<file path="config.mk">
export PLATFORM = ihp-sg13g2
export DESIGN_NAME = rand_range_sampler
export DESIGN_NICKNAME = d
export VERILOG_FILES = /design/src/rtl/rand_range_sampler.sv
export SDC_FILE = /design/constraint.sdc
export NUM_CORES = 1
export LEC_CHECK = 0
export BUFFER_PORTS_ARGS = -buffer_cell sg13g2_buf_2
export CAP_MARGIN = 20
export CORE_ASPECT_RATIO = 1.4
export CORE_UTILIZATION = 57
export DETAILED_ROUTE_END_ITERATION = 8
export PLACE_DENSITY = 0.89
export SLEW_MARGIN = 20
export SYNTH_ARGS = -nofsm -noshare
export SYNTH_HDL_FRONTEND = slang
export SYNTH_SLANG_ARGS = --single-unit
</file>
<file path="constraint.sdc">
create_clock -name clk -period 1.5 [get_ports clk]
set_input_delay 0.15 -clock clk [delete_from_list [all_inputs] [get_ports clk]]
set_output_delay 0.15 -clock clk [all_outputs]
set_load 0.02 [all_outputs]
</file>
<file path="src/rtl/rand_range_sampler.sv">
// Draws uniform values in [0, limit) from an external LFSR by masked rejection
// sampling, refreshing the LFSR between attempts and falling back after MAX_TRIES.
module rand_range_sampler #(
    parameter int WIDTH     = 11,
    parameter int OUT_W     = 8,
    parameter int SHIFTS    = 11,
    parameter int MAX_TRIES = 4
) (
    input  logic             clk,
    input  logic             rst,
    input  logic [WIDTH-1:0] lfsr_count,
    output logic             shift_enable,
    input  logic             req,
    input  logic [OUT_W-1:0] limit,
    output logic             busy,
    output logic             valid,
    input  logic             ready,
    output logic [OUT_W-1:0] value
);

    localparam int SC_W = (SHIFTS > 1) ? $clog2(SHIFTS) : 1;
    localparam int TC_W = $clog2(MAX_TRIES + 1);
    localparam logic [OUT_W-1:0] ONE = OUT_W'(1);
    localparam logic [SC_W-1:0] SHIFT_LAST = SC_W'(SHIFTS - 1);
    localparam logic [TC_W-1:0] TRY_LAST = TC_W'(MAX_TRIES - 1);

    // state | meaning
    // IDLE  | waiting for req; LFSR left untouched
    // SHIFT | refreshing the LFSR, SHIFTS cycles of shift_enable
    // CHECK | masking the LFSR value and accepting or rejecting it
    // DONE  | result presented with valid until handshake
    typedef enum logic [1:0] {IDLE, SHIFT, CHECK, DONE} state_t;

    state_t           state, state_nxt;
    logic [OUT_W-1:0] lim, lim_nxt;
    logic [OUT_W-1:0] mask, mask_nxt;
    logic [OUT_W-1:0] value_nxt;
    logic [OUT_W-1:0] smear;
    logic [OUT_W-1:0] cand;
    logic [SC_W-1:0]  shift_cnt, shift_cnt_nxt;
    logic [TC_W-1:0]  try_cnt, try_cnt_nxt;

    generate
        if (WIDTH > OUT_W) begin : g_unused_hi
            logic unused_hi;
            assign unused_hi = ^lfsr_count[WIDTH-1:OUT_W];
        end
    endgenerate

    // Smear the highest set bit of limit-1 downward to get the smallest covering mask.
    always_comb begin
        smear = limit - ONE;
        for (int i = OUT_W - 2; i >= 0; i--) begin
            smear[i] = smear[i] | smear[i+1];
        end
    end

    assign cand = lfsr_count[OUT_W-1:0] & mask;

    always_comb begin
        state_nxt     = state;
        lim_nxt       = lim;
        mask_nxt      = mask;
        value_nxt     = value;
        shift_cnt_nxt = shift_cnt;
        try_cnt_nxt   = try_cnt;
        case (state)
            IDLE: begin
                if (req) begin
                    lim_nxt     = limit;
                    mask_nxt    = smear;
                    try_cnt_nxt = '0;
                    if (limit == '0) begin
                        value_nxt = '0;
                        state_nxt = DONE;
                    end else begin
                        shift_cnt_nxt = '0;
                        state_nxt     = SHIFT;
                    end
                end
            end
            SHIFT: begin
                if (shift_cnt == SHIFT_LAST) begin
                    state_nxt = CHECK;
                end else begin
                    shift_cnt_nxt = shift_cnt + 1'b1;
                end
            end
            CHECK: begin
                if (cand < lim) begin
                    value_nxt = cand;
                    state_nxt = DONE;
                end else if (try_cnt == TRY_LAST) begin
                    // mask < 2*lim, so this difference is always below lim
                    value_nxt = cand - lim;
                    state_nxt = DONE;
                end else begin
                    try_cnt_nxt   = try_cnt + 1'b1;
                    shift_cnt_nxt = '0;
                    state_nxt     = SHIFT;
                end
            end
            DONE: begin
                if (ready) begin
                    state_nxt = IDLE;
                end
            end
            default: state_nxt = IDLE;
        endcase
    end

    always_ff @(posedge clk) begin
        if (rst) begin
            state     <= IDLE;
            lim       <= '0;
            mask      <= '0;
            value     <= '0;
            shift_cnt <= '0;
            try_cnt   <= '0;
        end else begin
            state     <= state_nxt;
            lim       <= lim_nxt;
            mask      <= mask_nxt;
            value     <= value_nxt;
            shift_cnt <= shift_cnt_nxt;
            try_cnt   <= try_cnt_nxt;
        end
    end

    // Held high through reset so the LFSR loads its seed.
    assign shift_enable = rst | (state == SHIFT);
    assign busy         = (state != IDLE);
    assign valid        = (state == DONE);

endmodule

</file>
==> out/results.tsv, run 1 <==
metric	value	unit
wl_per_cell	18.9	µm
fin_cells	355	
synth_area	3730	µm²
antenna_cells	0	
pre_cts_ws	20.7	ps
min_to	mask[7]$_SDFFE_PP0P_	
h-tree-depth	3	
slowest_delay	200	ps
holdBufCountCts	0	
tightest_slew	217	ps
min_from	rst	
synth_comb_area_leader	simple AND/OR/NAND/NOR gates	
antenna_found_initial	0	
layout-drive-gt1-share	15.5	%
synth_compound_area_share	17.4	%
core	6140	µm²
cts_made_buffers	9	
drt-metal2-wl	3.80	mm
synth_xor_area_share	5.45	%
worstPathArrival	1560	ps
clock_skew	9.50	ps
synth_seq_cells	33	
r2r-end	try_cnt[0]$_SDFFE_PP0P_	
cts_num_sinks	33	
cts_tree	done	
required	1590	ps
dp_hpwl	5.13	mm
period_share	97.9	%
postRouteAntennaNets	0	
mostFrequentLayoutCell	nand2_1	
cp-end-kind	flop	
power	2.22	mW
setup_slack	31.7	ps
synthMuxAreaShare	1.46	%
clock_path_buffers	2	
timing.rr.start	mask[0]$_SDFFE_PP0P_	
final-setup-viol-count	0	
clkPwrFrac	20.7	%
switching_share	23.5	%
die_y	131	µm
drtPass1Iterations	4	
clkLatencyLatePin	220	ps
slowest_stage	dfrbpq_2	
fmaxAchievable	681	MHz
clockRootBuffer	buf_4	
rsz0062_at_grt	true	
path_cells	nand2_2 -> a22oi_1 -> o21ai_1 -> and4_2 -> o21ai_1 -> buf_1 -> nand3_1 -> or2_1 -> a21oi_1	
layout_min_cycle_time	1470	ps
min_path_type	in2reg	
syn_to_final_growth	21.8	%
drv_fanout	0	
grt_pass1_wl	10.4	mm
die_width	103	µm
cp_num_buf_inv	1	
row_count	24	
intPower	1.70	mW
port_buffers	30	
synthTopCellsByArea	dfrbpq_1 (43%), o21ai_1 (8.0%), nand2_1 (7.8%)	
yosys.cell_types.count	28	
grt_util_all_layers	6.92	%
final_hold_viol_count	0	
remaining_drc_errors	0	
synth_area_per_cell	14.1	µm²
start_kind	flop	
synthSimpleGateAreaFrac	29.2	%
p_switching	0.521	mW
grt_pass1_vias	1744	
cp_common_cell	o21ai_1	
slew_viol_final	0	
critical_path.max_fanout	4	
cts.clk_slew.worst_paths	50	ps
worst_slew_margin_rel	91.4	%
vias	1978	
place_congestion	0.474	
layout_common_cells	nand2_1 (39), o21ai_1 (33), tiehi (33)	
wl_metal3	2.42	mm
grt_max_degree	9	
grt_overflow	0	
r2r_cells	9	
pin_count	34	
wl_metal4	468	µm
ys_seq_area_share	43.4	%
drt_iter0_drc	146	
dieArea	13500	µm²
holdPathStages	2	
start_util	60.7	%
sequentialPowerShare	59.2	%
synthCells	264	
vdd_drop_max	4.04	mV
r2r_slack	30	ps
synth_top_area_share	43.4	%
vias_per_cell	5.57	
critPathKind	reg2reg	
post-place-cells	335	
cap_viol_max_count	0	
yosys_warnings	1	
status	complete, no violations	
fin_nets	373	
cpLargestDelayFamily	simple AND/OR/NAND/NOR gates	
nWellTaps	0	
p_comb_share	20.1	%
cellLeakagePower	121	nW
wirelength	6.70	mm
synth.largest_area_cell	dfrbpq_1	
p_per_area	488	nW/µm²
[Yosys cell counts]
master / count
nand2_1: 40
nand2b_1: 12
nand3_1: 10
and2_1: 10
nand2_2: 3
or2_1: 2
a21o_1: 3
inv_1: 8
xnor2_1: 11
tiehi: 1
mux2_1: 3
nand4_1: 4
nand3b_1: 1
nor4_1: 3
and4_2: 1
buf_1: 9
or4_1: 1
nor2_1: 21
a21oi_1: 29
nor3_1: 8
a22oi_1: 3
or3_1: 1
nor2b_1: 7
xor2_1: 3
o21ai_1: 33
and3_1: 3
a221oi_1: 1
dfrbpq_1: 33
[logic make-up (layout without fill, tap and decap cells)]
family	Yosys count	after routing
AOI/OAI and AO/OA	69	69
buffers and inverters	17	76
and+or+nand+nor	127	127
DFF	33	33
other	1	33
xor gates and xnor gates	14	14
muxes	3	3
[sequential cells by signal, indices dropped and copies added, names as in the netlist]
signal / count
mask: 8
lim: 8
state: 2
shift_cnt: 4
try_cnt: 3
value: 8
[per-layer routing]
layer   share of wire (%)  track usage (%)
Metal4                7.0                0
Metal3                 36             8.81
Metal2                 57             20.3
Metal5                  0                0
[power groups by stage]
stage	registers, mW	logic (mW)	clock network [mW]
2_1_floorplan	1.31	0.311	0
3_3_place_gp	1.32	0.407	0
3_5_place_dp	1.32	0.418	0
4_1_cts	1.31	0.422	0.469
5_1_grt	1.32	0.496	0.516
6_report	1.31	0.446	0.459
[per-stage QoR]
| stage | setup TNS, ps | utilization [%] | cell area (µm²) | hold WS [ps] |
|---|---|---|---|---|
| after floorplan | 0 | - | 3960 | 255 |
| after global placement | 0 | 70.0 | 4300 | 270 |
| after detailed placement | 0 | 70.0 | 4300 | 275 |
| after CTS | 0 | 72.8 | 4470 | 66.5 |
| after global routing | -478 | 73.9 | 4540 | 53.3 |
| final | 0 | 73.9 | 4540 | 68.9 |
[final cells by class]
type / count / area [µm²]
inverter: 8 / 43.5
multi-input combinational: 213 / 2020
clock inverter: 7 / 38.1
timing repair buffer: 52 / 441
tie: 33 / 240
sequential: 33 / 1620
clock buffer: 9 / 131
fill: 298 / 1600
[worst max-delay path by stage]
stage | to | slack (ps) | start | depth (start not counted)
2_1_floorplan | value[4]$_SDFFE_PP0P_ | 140 | mask[1]$_SDFFE_PP0P_ | 8
6_report | try_cnt[0]$_SDFFE_PP0P_ | 30 | mask[0]$_SDFFE_PP0P_ | 9
5_1_grt | value[4]$_SDFFE_PP0P_ | -90 | mask[4]$_SDFFE_PP0P_ | 9
3_3_place_gp | value[4]$_SDFFE_PP0P_ | 60 | lfsr_count[4] | 10
3_5_place_dp | value[4]$_SDFFE_PP0P_ | 20 | lfsr_count[4] | 10
4_1_cts | value[4]$_SDFFE_PP0P_ | 20 | mask[4]$_SDFFE_PP0P_ | 9
[worst reg2reg max path, stage by stage, from the launching register on]
cell	delay [ps]
dfrbpq_2	200
nand2_2	70
a22oi_1	150
o21ai_1	120
and4_2	150
o21ai_1	150
buf_1	130
nand3_1	160
or2_1	150
a21oi_1	70
[repair_timing]
action / CTS / global route
gates resized for setup: 0 / 13
endpoints found under the setup margin: 0 / 15
setup buffers: 0 / 4
(Power assumes the default switching activity.)
==> run 2: changes to the inputs <==
--- a/config.mk
+++ b/config.mk
@@ -10,6 +10,7 @@
 export CORE_ASPECT_RATIO = 1.4
 export CORE_UTILIZATION = 57
 export DETAILED_ROUTE_END_ITERATION = 8
+export MAX_ROUTING_LAYER = Metal4
 export PLACE_DENSITY = 0.89
 export SLEW_MARGIN = 20
 export SYNTH_ARGS = -nofsm -noshare
==> run 2 against run 1 <==
  * Total power is 0.21% higher
  * Critical path depth stayed put
  * Core utilization is 0.38 points higher
  * Final area is 0.52% higher
  * Register-to-register slack better by 20 ps
  * Die area stayed put
  * First-iteration DRC count is 13% higher
  * Cell count is 0.85% higher
  * Clock power hardly changed
  * Clock skew is 1.9 ps lower
  * Flip-flop and latch count stayed put
  * Critical path type unchanged
==> out/results.tsv, run 2 (synthesis gave the netlist of run 1 again) <==
metric	value	unit	change
clock_path_buffers	2		unchanged
cpLargestDelayFamily	compound AO/OA/AOI/OAI gates		
r2r_slack	50	ps	+20 ps
status	complete, no violations		
period_share	96.8	%	-1.1 points
p_per_area	487	nW/µm²	-0.31%
seq_area	1630	µm²	+0.11%
top_regs	lim x8, mask x8, value x8		
die_y	131	µm	unchanged
cellLeakagePower	121	nW	-0.30%
syn_to_final_growth	22.4	%	
fin_cells	358		+0.85%
grt_pass1_vias	1761		+0.97%
vdd_drop_max	4.04	mV	about the same
min_from	rst		
dp_hpwl	5.13	mm	unchanged
timing.rr.start	mask[4]$_SDFFE_PP0P_		
dieArea	13500	µm²	unchanged
cp-end-kind	flop		
cap_viol_max_count	0		unchanged
antenna_found_initial	0		unchanged
worst_slew_margin_rel	91.3	%	about the same
core	6140	µm²	unchanged
min_to	mask[7]$_SDFFE_PP0P_		
critPathKind	reg2reg		
grt_max_degree	9		unchanged
crit_cells	9		unchanged
grt_util_all_layers	9.66	%	+2.7 points
slowest_stage	dfrbpq_1		
final-setup-viol-count	0		unchanged
clkLatencyLatePin	220	ps	about the same
start_util	60.7	%	unchanged
layout-drive-gt1-share	15.6	%	+0.15 points
nWellTaps	0		unchanged
h-tree-depth	3		unchanged
drt_iter0_drc	165		+13%
start_kind	flop		
clock_skew	7.58	ps	-1.92 ps
setup_slack	47.9	ps	+16.2 ps
remaining_drc_errors	0		unchanged
cts_num_sinks	33		unchanged
mostFrequentLayoutCell	nand2_1		
layout_common_cells	nand2_1 (39), o21ai_1 (33), tiehi (33)		
clockRootBuffer	buf_4		
cts_made_buffers	9		unchanged
grt_overflow	0		unchanged
r2r_cells	9		unchanged
rsz0062_at_grt	true		
slew_viol_final	0		unchanged
min_path_type	in2reg		
vias_per_cell	5.67		+1.7%
fin_nets	376		+0.80%
wl_per_cell	19.2	µm	+1.8%
worstPathArrival	1550	ps	about the same
multi_input_area	2020	µm²	unchanged
post-place-cells	335		unchanged
critical_path.max_fanout	3		-1
pre_cts_ws	20.7	ps	unchanged
cp_num_buf_inv	1		unchanged
cp_common_cell	o21ai_1		
final_hold_viol_count	0		unchanged
path_cells	nand2_2 -> a22oi_1 -> o21ai_1 -> a21o_1 -> o21ai_1 -> buf_1 -> nand3_1 -> or2_1 -> a21oi_1		
drtPass1Iterations	4		unchanged
row_count	24		unchanged
pin_count	34		unchanged
required	1590	ps	about the same
vias	2029		+2.6%
postRouteAntennaNets	0		unchanged
drv_fanout	0		unchanged
port_buffers	30		unchanged
tightest_slew	219	ps	+2.03 ps
wirelength	6.87	mm	+2.6%
cts.clk_slew.worst_paths	40	ps	about the same
r2r-end	try_cnt[0]$_SDFFE_PP0P_		
slowest_delay	200	ps	about the same
holdWs	72.0	ps	+3.15 ps
nFillCells	292		-2.0%
antenna_cells	0		unchanged
holdPathStages	2		unchanged
grt_pass1_wl	10.4	mm	+0.13%
die_width	103	µm	unchanged
cts_tree	done		
fmaxAchievable	689	MHz	+1.1%
layout_min_cycle_time	1450	ps	-16.2 ps
place_congestion	0.584		+23%
run 2: timing repair:
action	in CTS	in global routing
hold buffers	0	0
setup endpoints to repair	0	15
resized for setup	0	14
setup buffers	0	7
run 2: power breakdown:
part | internal [mW] | switching, mW | total, mW
Sequential | 1.27 | 0.0382 | 1.31
Combinational | 0.191 | 0.258 | 0.450
Clock | 0.234 | 0.225 | 0.459
Total | 1.70 | 0.522 | 2.22
run 2: layer usage:
layer   track usage [%]  vias up  wire length, µm  part of all wire (%)
Metal5                -        -                0                     0
Metal4                0        0              584                   8.5
Metal3             8.81      106             2470                    36
Metal2             20.4      845             3820                    56
Metal1                -     1078                -                     -
run 2: through the flow:
stage	setup TNS, ps	instance area, µm²	total power, mW	util, %
finish	0	4560	2.22	74.3
global route	-622	4560	2.33	74.3
CTS	0	4470	2.20	72.8
detailed placement	0	4300	1.74	70.0
global placement	0	4300	1.73	70.0
floorplan	0	3960	1.62	-
run 2: worst max path at each step:
stage / start / endpoint / slack [ps]
after detailed placement: lfsr_count[4] / value[4]$_SDFFE_PP0P_ / 20
after CTS: mask[4]$_SDFFE_PP0P_ / value[4]$_SDFFE_PP0P_ / 20
after floorplan: mask[1]$_SDFFE_PP0P_ / value[4]$_SDFFE_PP0P_ / 140
after global routing: mask[4]$_SDFFE_PP0P_ / value[4]$_SDFFE_PP0P_ / -120
final: mask[4]$_SDFFE_PP0P_ / try_cnt[0]$_SDFFE_PP0P_ / 50
after global placement: lfsr_count[4] / value[4]$_SDFFE_PP0P_ / 60
run 2: worst reg2reg max path, stage by stage, from the launching register on:
cell	delay [ps]
dfrbpq_1	200
nand2_2	80
a22oi_1	140
o21ai_1	130
a21o_1	140
o21ai_1	130
buf_1	130
nand3_1	160
or2_1	140
a21oi_1	70
run 2: cell type report:
| class | instances | area share [%] |
|---|---|---|
| clock buffers | 9 | 2.86 |
| clock inverters | 7 | 0.835 |
| inverters | 8 | 0.954 |
| multi-input cells | 213 | 44.3 |
| flip-flops and latches | 33 | 35.6 |
| tie cells | 33 | 5.25 |
| repair buffers | 55 | 10.1 |
==> run 3: changes to the inputs <==
--- a/config.mk
+++ b/config.mk
@@ -5,9 +5,11 @@
 export SDC_FILE = /design/constraint.sdc
 export NUM_CORES = 1
 export LEC_CHECK = 0
+export ABC_AREA = 1
 export BUFFER_PORTS_ARGS = -buffer_cell sg13g2_buf_2
 export CAP_MARGIN = 20
 export CORE_ASPECT_RATIO = 1.4
+export CORE_MARGIN = 22
 export CORE_UTILIZATION = 57
 export DETAILED_ROUTE_END_ITERATION = 8
 export MAX_ROUTING_LAYER = Metal4
==> run 3 against run 2 <==
  * Maximum frequency down 16%
  * Via count up 13%
  * Clock-buffer cell count did not move
  * Largest cell class unchanged
  * The run now ends with setup timing unresolved
  * Cell count rose by 20%
  * Largest power group is now combinational cells
==> out/results.tsv, run 3 <==
metric	value	unit	change
status	finished with violations		
violations	setup timing		
dieArea	15600	µm²	+16%
wl_per_cell	19.2	µm	about the same
synth_area	3710	µm²	-0.58%
yosys_warnings	1		unchanged
wl_metal3	2.95	mm	+20%
cts_made_buffers	9		unchanged
synth_top_area_share	43.6	%	+0.25 points
critical_path.max_fanout	3		unchanged
synth_seq_cells	33		unchanged
power	3.89	mW	+75%
grt_pass1_vias	2176		+24%
tightest_slew	253	ps	+34.7 ps
synth_top_flop_cell	dfrbpq_1		
fin_cells	428		+20%
critPathKind	reg2reg		
die_y	139	µm	+6.7%
grt_util_all_layers	10.1	%	+0.46 points
vias_per_cell	5.37		-5.2%
worstPathArrival	1830	ps	+280 ps
slew_viol_final	0		unchanged
top_regs	lim x8, mask x8, value x8		
h-tree-depth	3		unchanged
vias	2300		+13%
port_buffers	30		unchanged
nFillCells	276		-5.5%
cap_viol_max_count	0		unchanged
synth_xor_area_share	3.92	%	-1.5 points
grt_pass1_wl	12.7	mm	+22%
layout-drive-gt1-share	17.8	%	+2.1 points
ys_seq_area_share	43.6	%	+0.25 points
synth.largest_area_cell	dfrbpq_1		
place_congestion	0.621		+6.3%
vdd_drop_max	11.4	mV	+180%
synthCells	280		+6.1%
wl_metal4	610	µm	+4.5%
path_cells	nand2_2 -> nor2_2 -> a21oi_2 -> o21ai_1 -> buf_1 -> buf_1 -> buf_1 -> buf_1 -> buf_1 -> buf_1 -> buf_1 -> buf_1 -> buf_1 -> xor2_1 -> o21ai_1 -> a21oi_1 -> nor2_1 -> nor2_1		
clockRootBuffer	buf_4		
drv_fanout	0		unchanged
cts_num_sinks	33		unchanged
p_per_area	785	nW/µm²	+61%
min_path_type	in2reg		
required	1600	ps	about the same
drtPass1Iterations	4		unchanged
cts.clk_slew.worst_paths	40	ps	about the same
slowest_delay	190	ps	about the same
synthSimpleGateAreaFrac	31.1	%	+1.9 points
wirelength	8.22	mm	+20%
cts_tree	done		
synth_compound_area_share	14.3	%	-3.0 points
start_kind	flop		
fmaxAchievable	580	MHz	-16%
syn_to_final_growth	33.8	%	
synth.most_common_cell	nand2_1		
multi_input_area	1880	µm²	-7.0%
holdBufCountCts	0		unchanged
synth_area_per_cell	13.2	µm²	-6.3%
setup_slack	-225	ps	-273 ps
postRouteAntennaNets	0		unchanged
clock_path_buffers	2		unchanged
grt_overflow	0		unchanged
layout_common_cells	buf_1 (70), inv_1 (40), nand2_1 (38)		
clkLatencyLatePin	220	ps	about the same
pre_cts_ws	-81.5	ps	-102 ps
drt_iter0_drc	160		-3.0%
seq_area	1620	µm²	-0.33%
remaining_drc_errors	0		unchanged
post-place-cells	385		+15%
pin_count	34		unchanged
nWellTaps	0		unchanged
drt-metal2-wl	4.65	mm	+22%
synth_comb_area_leader	simple AND/OR/NAND/NOR gates		
synthTopCellsByArea	dfrbpq_1 (44%), nand2_1 (8.0%), nor2_1 (7.6%)		
worst_slew_margin_rel	89.9	%	-1.4 points
core	6400	µm²	+4.2%
grt_max_degree	9		unchanged
slowest_stage	dfrbpq_2		
fin_nets	446		+19%
rsz0062_at_grt	true		
row_count	25		+4.2%
mostFrequentLayoutCell	buf_1		
final_hold_viol_count	0		unchanged
final-setup-viol-count	16		+16
synthMuxAreaShare	0	%	-1.5 points
antenna_cells	0		unchanged
die_width	112	µm	+8.5%
fin_setup_tns	-2050	ps	-2050 ps
yosys.cell_types.count	25		-11%
cellLeakagePower	120	nW	-0.85%
antenna_found_initial	0		unchanged
layout_min_cycle_time	1720	ps	+273 ps
synth.top_cells.by_count	nand2_1 (41), nor2_1 (39), inv_1 (34)		
period_share	115	%	+18 points
holdWs	112	ps	+40.3 ps
cp-end-kind	flop		
start_util	58.0	%	-2.8 points
clock_skew	5.52	ps	-2.07 ps
dp_hpwl	5.59	mm	+9.0%
cp_common_cell	buf_1		
run 3: changes by cell type after synthesis, moves of 7 or more:
| cell | delta |
|---|---|
| inv_1 | +26 |
| nor2_1 | +18 |
| nand2_2 | +10 |
| nand2b_1 | -9 |
| and2_1 | -7 |
| o21ai_1 | -7 |
run 3: timing repair:
item | in CTS | in global routing
setup buffers | 20 | 7
resized for setup | 2 | 14
pin swaps | 1 | 10
setup endpoints to repair | 13 | 19
run 3: power by group:
group / total [mW] / switching, mW / internal (mW)
Sequential: 1.65 / 0.108 / 1.54
Combinational: 1.79 / 1.01 / 0.782
Clock: 0.450 / 0.216 / 0.233
Total: 3.89 / 1.33 / 2.56
run 3: final cells by class:
cell class | count | share of cell area (%)
Sequential cell | 33 | 32.7
Clock inverter | 7 | 0.768
Timing Repair Buffer | 107 | 17.4
Multi-Input combinational cell | 205 | 37.9
Inverter | 34 | 3.77
Clock buffer | 9 | 2.63
Tie cell | 33 | 4.83
run 3: kinds of logic (layout without fill, tap and decap cells):
kind of cell / after synthesis / in the layout
AND/OR/NAND/NOR: 137 / 137
AO/OA/AOI/OAI: 58 / 58
buffers and inverters: 41 / 157
flip-flops: 33 / 33
XOR/XNOR: 10 / 10
other: 1 / 33
run 3: per-stage QoR:
step                utilization (%)  instance area [µm²]
floorplan                         -                 3940
global placement               70.8                 4530
detailed placement             70.8                 4530
CTS                            75.8                 4850
global route                   77.6                 4960
finish                         77.6                 4960
run 3: routing by layer:
layer / vias to the layer above / part of all wire, % / GRT usage (%)
Metal5: - / 0 / -
Metal4: 0 / 7.4 / 0.154
Metal3: 91 / 36 / 9.23
Metal2: 1019 / 57 / 21.3
Metal1: 1190 / - / -
run 3: worst paths after layout:
kind	startpoint	endpoint	slack, ps	cells past startpoint
worst min register to register	try_cnt[2]$_SDFFE_PP0P_	try_cnt[2]$_SDFFE_PP0P_	290	1
worst max-delay path	mask[1]$_SDFFE_PP0P_	value[3]$_SDFFE_PP0P_	-220	18
worst min-delay path	limit[7]	mask[7]$_SDFFE_PP0P_	110	3
worst max register to register	mask[1]$_SDFFE_PP0P_	value[3]$_SDFFE_PP0P_	-220	18
run 3: worst max-delay path: cells and delay by family (launching register included):
kind	cells	cell delay (ps)
buffers and inverters	9	650
and+or+nand+nor	4	270
xor gates and xnor gates	1	110
DFF	1	190
AOI/OAI and AO/OA	4	370
